### src/rtl/register_window_addr_unit.sv
// rtl/register_window_addr_unit.sv - windowed register file address unit with CWP management.
// Optional macro WINDOW_INVALID_CHECK_EN enables WIM-based overflow/underflow trapping.
module register_window_addr_unit #(
  parameter int NWINDOWS = 8,
  localparam int PHYS_W = ($clog2(8 + 16 * NWINDOWS) > 0) ? $clog2(8 + 16 * NWINDOWS) : 1,
  localparam int CWP_W  = ($clog2(NWINDOWS) > 0) ? $clog2(NWINDOWS) : 1
) (
  input  logic              Clk,
  input  logic              Reset_n,
  input  logic [4:0]        IR_RS1,
  input  logic [4:0]        IR_RS2,
  input  logic [4:0]        IR_RD,
  input  logic [1:0]        MUX_RFA,
  input  logic              MUX_RFB,
  input  logic              Save,
  input  logic              Restore,
  input  logic              CWP_Load,
  input  logic [CWP_W-1:0]  CWP_In,
  input  logic [NWINDOWS-1:0] WIM,
  output logic [PHYS_W-1:0] Register_A_Sel,
  output logic [PHYS_W-1:0] Register_B_Sel,
  output logic [CWP_W-1:0]  CWP,
  output logic              Window_Overflow,
  output logic              Window_Underflow,
  output logic              Op_Error
);

  localparam logic [CWP_W:0]    NWIN_C  = (CWP_W + 1)'(NWINDOWS);
  localparam logic [CWP_W-1:0]  CWP_MAX = CWP_W'(NWINDOWS - 1);
  localparam logic [PHYS_W:0]   SPAN    = (PHYS_W + 1)'(16 * NWINDOWS);
  localparam logic [PHYS_W:0]   EIGHT   = (PHYS_W + 1)'(8);

  logic [CWP_W-1:0]  cwp_q, cwp_d;
  logic [PHYS_W-1:0] a_sel_q, a_sel_d;
  logic [PHYS_W-1:0] b_sel_q, b_sel_d;
  logic              ovf_q, ovf_d;
  logic              unf_q, unf_d;
  logic              err_q, err_d;
  logic [CWP_W-1:0]  cwp_dec;
  logic [CWP_W-1:0]  cwp_inc;
  logic              load_ok;

  // Windowed registers: offset within the circular 16*NWINDOWS block, so the
  // ins (r24..r31) of window w land on the outs (r8..r15) of window w+1.
  function automatic logic [PHYS_W-1:0] map_reg(input logic [4:0] r, input logic [CWP_W-1:0] w);
    logic [PHYS_W:0] off;
    off = {{(PHYS_W - 3 - CWP_W){1'b0}}, w, 4'b0000} + {{(PHYS_W - 4){1'b0}}, r} - EIGHT;
    if (off >= SPAN) off = off - SPAN;
    if (r < 5'd8) map_reg = {{(PHYS_W - 5){1'b0}}, r};
    else          map_reg = PHYS_W'(off + EIGHT);
  endfunction

  assign cwp_dec = (cwp_q == '0)     ? CWP_MAX : cwp_q - 1'b1;
  assign cwp_inc = (cwp_q == CWP_MAX) ? '0     : cwp_q + 1'b1;
  assign load_ok = ({1'b0, CWP_In} < NWIN_C);

`ifndef WINDOW_INVALID_CHECK_EN
  logic unused_wim;
  assign unused_wim = ^WIM;
`endif

  always_comb begin
    cwp_d = cwp_q;
    ovf_d = 1'b0;
    unf_d = 1'b0;
    err_d = 1'b0;
    if (CWP_Load) begin
      if (load_ok) cwp_d = CWP_In;
      else         err_d = 1'b1;
    end else if (Save && Restore) begin
      err_d = 1'b1;
    end else if (Save) begin
`ifdef WINDOW_INVALID_CHECK_EN
      if (WIM[cwp_dec]) ovf_d = 1'b1;
      else              cwp_d = cwp_dec;
`else
      cwp_d = cwp_dec;
`endif
    end else if (Restore) begin
`ifdef WINDOW_INVALID_CHECK_EN
      if (WIM[cwp_inc]) unf_d = 1'b1;
      else              cwp_d = cwp_inc;
`else
      cwp_d = cwp_inc;
`endif
    end
  end

  // Selects are mapped with the pre-edge CWP; a CWP change affects the next cycle.
  always_comb begin
    a_sel_d = a_sel_q;
    case (MUX_RFA)
      2'b00:   a_sel_d = map_reg(IR_RS1, cwp_q);
      2'b01:   a_sel_d = '0;
      2'b10:   a_sel_d = map_reg(IR_RD, cwp_q);
      default: a_sel_d = a_sel_q;
    endcase
    b_sel_d = MUX_RFB ? map_reg(IR_RD, cwp_q) : map_reg(IR_RS2, cwp_q);
  end

  always_ff @(posedge Clk or negedge Reset_n) begin
    if (!Reset_n) begin
      cwp_q   <= '0;
      a_sel_q <= '0;
      b_sel_q <= '0;
      ovf_q   <= 1'b0;
      unf_q   <= 1'b0;
      err_q   <= 1'b0;
    end else begin
      cwp_q   <= cwp_d;
      a_sel_q <= a_sel_d;
      b_sel_q <= b_sel_d;
      ovf_q   <= ovf_d;
      unf_q   <= unf_d;
      err_q   <= err_d;
    end
  end

  assign CWP              = cwp_q;
  assign Register_A_Sel   = a_sel_q;
  assign Register_B_Sel   = b_sel_q;
  assign Window_Overflow  = ovf_q;
  assign Window_Underflow = unf_q;
  assign Op_Error         = err_q;

endmodule

### config.mk
export PLATFORM = asap7
export DESIGN_NAME = register_window_addr_unit
export DESIGN_NICKNAME = d
export VERILOG_FILES = /design/src/rtl/register_window_addr_unit.sv
export SDC_FILE = /design/constraint.sdc
export NUM_CORES = 1
export LEC_CHECK = 0
export ABC_AREA = 1
export BUFFER_PORTS_ARGS = -buffer_cell BUFx4_ASAP7_75t_R
export CORE_ASPECT_RATIO = 0.9
export CORE_UTILIZATION = 45
export CORNER = WC
export DETAILED_ROUTE_END_ITERATION = 10
export MAX_ROUTING_LAYER = M5
export PLACE_DENSITY = 0.72
export SETUP_SLACK_MARGIN = 5.0
export SYNTH_ARGS = -nofsm -noshare
export SYNTH_HDL_FRONTEND = slang
export SYNTH_SLANG_ARGS = --single-unit
### constraint.sdc
# times in ps, capacitances in fF
create_clock -name Clk -period 510 [get_ports Clk]
set_input_delay 51 -clock Clk [delete_from_list [all_inputs] [get_ports Clk]]
set_output_delay 51 -clock Clk [all_outputs]
set_load 0.5 [all_outputs]
==> results of run 1 <==
-- flip-flops by register name, summed over array words and instances (netlist names) --
register,count
Register_A_Sel,8
Register_B_Sel,8
CWP,3
Op_Error,1
-- cells in the final DEF, fill, tap and decap left out, types with 9 or more instances in the layout --
| master | synthesis | final |
|---|---|---|
| AO21x1 | 18 | 18 |
| AOI21x1 | 9 | 9 |
| DFFASRHQNx1 | 20 | 20 |
| INVx1 | 35 | 35 |
| NOR2x1 | 14 | 14 |
| NAND2x1 | 15 | 15 |
| TIEHIx1 | 1 | 20 |
| OAI21x1 | 10 | 10 |
| BUFx4 | 0 | 45 |
| AND3x1 | 9 | 9 |
-- kinds of logic after synthesis --
group | count (synthesis) | share of synthesized area, %
other | 2 | 0.376
DFF | 20 | 32.6
and+or+nand+nor | 56 | 24.5
xor gates and xnor gates | 5 | 3.45
AOI/OAI and AO/OA | 54 | 25.3
buffers and inverters | 50 | 13.9
-- power by group --
part,internal (mW),switching [mW],total [mW]
combinational,0.0338,0.0347,0.0687
clock,0.00990,0.0115,0.0214
sequential,0.0348,0.00292,0.0378
total,0.0785,0.0491,0.128
-- worst max-delay path: stages (launching register included) --
cell         delay [ps]
DFFASRHQNx1         136
XNOR2x2              94
INVx8                21
NAND3x1              24
NAND2x1              28
AND3x1               45
NOR2x1               19
AOI21x1              21
-- per-stage QoR --
step,setup slack [ps],cell area [um2],hold WS (ps)
6_report,93.7,29.5,2.92
2_1_floorplan,140,24.1,22.8
3_5_place_dp,102,29.1,70.3
5_1_grt,79.4,29.5,1.33
4_1_cts,95.1,29.5,2.91
3_3_place_gp,103,29.1,70.5
-- worst paths after layout --
path | startpoint | end | slack (ps) | cells after the start
min in group Clk | IR_RS2[1] | Register_B_Sel[1] | 11 | 2
max in group asynchronous | Reset_n | Register_A_Sel[6] | 476 | 2
min | Reset_n | Register_B_Sel[3] | 3 | 2
min reg2reg | Register_A_Sel[5] | Register_A_Sel[5] | 82 | 1
max reg2reg | CWP[1] | Register_A_Sel[7] | 94 | 7
max | CWP[1] | Register_A_Sel[7] | 94 | 7
-- cell type report --
| cell class | count | area (um2) |
|---|---|---|
| fillers | 295 | 19.1 |
| multi-input cells | 115 | 12.4 |
| flip-flops and latches | 20 | 7.58 |
| repair buffers | 49 | 4.90 |
| inverters | 39 | 1.94 |
| well taps | 48 | 1.40 |
| tie cells | 22 | 0.962 |
| clock buffers | 4 | 0.394 |
-- what timing repair did --
action / in CTS / in global routing
resized for setup: 0 / 0
setup buffers: 0 / 0
hold endpoints to repair: 20 / 0
hold buffers: 1 / 0
-- per-layer routing --
layer	GRT usage [%]	share of wire [%]	up-vias
M1	-	-	700
M7	-	0	-
M5	3.31	5.8	0
M6	-	0	0
M3	12.5	46	87
M4	1.54	9.1	32
M2	15.1	39	945
==> qor.txt, run 1 <==
Die ar.: 84.5 um2
Post-route insts no fill: 297
Total Power: 0.128 mW
Layout area overhead: 27.0%
CP max FO: 7
Count leader, synth: INVx1
Ys flop type: DFFASRHQNx1
Final hold viol count: 0
Clk Latency, worst-skew pair: 70 ps
Yosys top cell by area: DFFASRHQNx1
# rows: 24
Max IR drop VDD: 1.09 mV
Final net count: 284
Critical path endpoint category: flip-flop
Wl on M2: 167 um
RSZ-0062 raised after global routing: no
CTS tree: built
CTS H-Tree Depth: 1
Synthesized area: 23.3 um2
Vias: 1764
Die H: 8.82 um
IO Pins: 56
Clock Skews: 5.47 ps
Ranking of synthesized cells by area: DFFASRHQNx1 (33%), AO21x1 (6.8%), INVx1 (6.6%)
First-pass GRT wire length: 719 um
Port bufs: 45
Power Density: 4330 mW/mm2
Post-synth top cells: INVx1 (35), DFFASRHQNx1 (20), AO21x1 (18)
Pre-antenna DRT Iters: 2
Core ar.: 48.6 um2
Antenna Violating Nets Remaining: 0
Synth Instances: 187
Synth unique cells: 35
Tightest Pin Transition: 104 ps
Synth warn: 1
Violation count after the first detailed-route iteration: 56
Clock-pin slew on the worst setup and hold paths: 55 ps
Clock sinks: 20
Register area share after synthesis: 32.6%
Largest net degree at the start of global routing: 21
Max Cap Viol: 0
Top-area cell type share of the netlist area: 32.6%
Crit start category: flip-flop
Routed length per instance: 1.44 um
M4 wire len: 39 um
Worst path required time: 554 ps
FMAX: 2400 MHz
Syn avg cell area: 0.124 um2
Static Leak: 286 nW
Max-slew violations: 0
CTS Root Cell: BUFx2
Period utilization: 81.6%
Setup TNS: 0 ps
Gr ovfl total: 0
Synth async-reset ratio: 100%
Max clock buf depth: 2
Ratio of cells with drive above 1 in the final layout: 32.1%
#FFs+latches synth: 20
WL final: 429 um
Fin crit period: 416 ps
Worst hold path class: in2async
Ant. Diodes: 0
Wire length on M3: 197 um
GRT Util Overall: 8.63%
Kind of critical path: reg2reg
Fin util: 60.7%
Initial Util: 47.8%
# placed instances: 292
Status: finished clean
Chip width: 9.58 um
CP arrival: 460 ps
Relative slew slack: 67.4%
DR vias/cell: 5.94
Total CTS buffers: 3
Setup-failing EPs final: 0
Detailed placer's ending HPWL: 355 um
Gp weighted congestion: 0.527
Vias in the first global route: 1692
Remaining DRCs: 0
(Power assumes the default switching activity.)
==> inputs of run 2 (changes only) <==
--- a/config.mk
+++ b/config.mk
@@ -12,7 +12,7 @@
 export CORNER = WC
 export DETAILED_ROUTE_END_ITERATION = 10
 export MAX_ROUTING_LAYER = M5
-export PLACE_DENSITY = 0.72
+export PLACE_DENSITY = 0.75
 export SETUP_SLACK_MARGIN = 5.0
 export SYNTH_ARGS = -nofsm -noshare
 export SYNTH_HDL_FRONTEND = slang
==> constraint.sdc (replaced) <==
# times in ps, capacitances in fF
create_clock -name Clk -period 340 [get_ports Clk]
set_input_delay 34 -clock Clk [delete_from_list [all_inputs] [get_ports Clk]]
set_output_delay 34 -clock Clk [all_outputs]
set_load 0.5 [all_outputs]
==> run 2 against run 1 <==
Maximum frequency up 11%; the flow now finishes with violations (setup timing); flip-flop and latch count unchanged; register-to-register slack worse by 130 ps; setup slack worse by 130 ps; critical endpoint unchanged; die area unchanged.
==> qor.txt, run 2 (synthesis gave the netlist of run 1 again) <==
IO Pins: 56
Largest net degree at the start of global routing: 21
Crit start category: flip-flop
Period utilization: 110%
Tightest Pin Transition: 142 ps
Routed length per instance: 1.38 um
Die H: 8.82 um
CTS H-Tree Depth: 1
Initial Util: 47.8%
Highest-delay cell along the critical path: DFFASRHQNx1
Remaining DRCs: 0
Sequential cell area: 7.58 um2
Critical path endpoint category: flip-flop
Static Leak: 336 nW
Multi-input combinational cell area: 12.6 um2
Final net count: 317
CTS Root Cell: BUFx2
Final hold viol count: 0
Max IR drop VDD: 1.69 mV
Core ar.: 48.6 um2
Gp weighted congestion: 0.519
Worst hold path class: in2reg
CP arrival: 419 ps
Clock Skews: 4.88 ps
Clock sinks: 20
GRT Util Overall: 9.16%
Clock-pin slew on the worst setup and hold paths: 52 ps
CP max FO: 4
Setup-failing EPs final: 8
# placed instances: 311
Critical path, cell by cell: XNOR2x2 > INVx8 > NAND3x2 > NAND2x1 > AND3x1 > NOR2x1 > AOI21x1
DR vias/cell: 5.74
WL final: 455 um
Fill cells: 295
Fin crit period: 376 ps
Violation count after the first detailed-route iteration: 38
Pre-antenna DRT Iters: 3
Chip width: 9.58 um
Gr ovfl total: 0
Vias: 1889
Final WS setup: -35.7 ps
Commonest cells after routing, fill and taps aside: BUFx4 (44), INVx1 (33), BUFx2 (30)
Clk Latency, worst-skew pair: 68 ps
Ant. Diodes: 0
Die ar.: 84.5 um2
Port bufs: 45
Detailed placer's ending HPWL: 378 um
WP buf/inv: 1
Ratio of cells with drive above 1 in the final layout: 42.0%
Relative slew slack: 55.7%
Antenna Violating Nets Remaining: 0
Status: finished, violations left
Worst path required time: 383 ps
Fin util: 67.1%
Post-route insts no fill: 329
CTS tree: built
Kind of critical path: reg2reg
Max-slew violations: 0
Failing checks: setup timing
Max clock buf depth: 2
FMAX: 2660 MHz
CP max stage delay: 118 ps
Total CTS buffers: 3
Max Cap Viol: 0
Power Density: 6310 mW/mm2
Commonest non-fill, non-tap cell in the layout: BUFx4
Layout area overhead: 40.4%
Vias in the first global route: 1801
RSZ-0062 raised after global routing: yes
First-pass GRT wire length: 772 um
Setup TNS: -175 ps
# rows: 24
Cell family with most CP delay: flip-flops
==> run 2: cell count changes in the layout (fill, tap and decap cells not counted) <==
cell,previous run,this run
INVx1,35,33
AND3x2,0,1
BUFx6f,0,8
BUFx4,45,44
NAND3x1,5,4
BUFx3,1,3
BUFx2,6,30
INVx2,1,3
NOR2x2,1,3
BUFx8,1,0
NOR2x1,14,12
AND3x1,9,8
NAND3x2,0,1
==> run 2: per-stage QoR <==
| step | area, um2 | total power [mW] | setup WS, ps | hold WS [ps] |
|---|---|---|---|---|
| 2_1_floorplan | 24.1 | 0.138 | -29.7 | 5.75 |
| 3_3_place_gp | 30.6 | 0.173 | -32.4 | 53.4 |
| 3_5_place_dp | 30.6 | 0.174 | -37.8 | 53.6 |
| 4_1_cts | 32.4 | 0.206 | -36.4 | 0.291 |
| 5_1_grt | 32.6 | 0.214 | -45.1 | 3.22 |
| 6_report | 32.6 | 0.206 | -35.7 | 3.95 |
==> run 2: timing repair <==
action                     CTS  global route
gates resized for setup     18             2
hold buffers                 8             2
setup endpoints to repair   11            12
hold endpoints to repair    25             2
pin swaps                    8             5
setup buffers                4             1
gates cloned                 1             0
==> run 2: path summary, 6_finish.rpt <==
path / endpoint / cells past startpoint / slack [ps] / from
max in group asynchronous: Register_A_Sel[7] / 3 / 271 / Reset_n
min reg2reg: Register_A_Sel[5] / 1 / 82 / Register_A_Sel[5]
min: Register_B_Sel[3] / 2 / 4 / IR_RS2[3]
max: Register_A_Sel[7] / 7 / -36 / CWP[1]
max reg2reg: Register_A_Sel[7] / 7 / -36 / CWP[1]
min in group asynchronous: Register_B_Sel[4] / 3 / 29 / Reset_n
==> run 2: cell type report <==
cell class / instances / share of cell area, %
multi-input cells: 115 / 38.7
repair buffers: 82 / 24.2
flip-flops and latches: 20 / 23.2
inverters: 39 / 6.03
well taps: 48 / 4.29
tie cells: 22 / 2.95
clock buffers: 3 / 0.670
==> run 2: worst register-to-register path, stage delays in order (launching register included) <==
cell         delay [ps]
DFFASRHQNx1         118
XNOR2x2              85
INVx8                20
NAND3x2              18
NAND2x1              27
AND3x1               43
NOR2x1               19
AOI21x1              20
==> run 2: metal layers <==
metal  wire (um)  track usage (%)
M2           169             15.5
M3           219             14.4
M4            45             1.84
M5            21             2.44
M6             0                -
M7             0                -
==> run 2: report_power, final <==
part           switching (mW)  internal [mW]
clock                  0.0164        0.00717
sequential            0.00370         0.0522
combinational          0.0589         0.0674
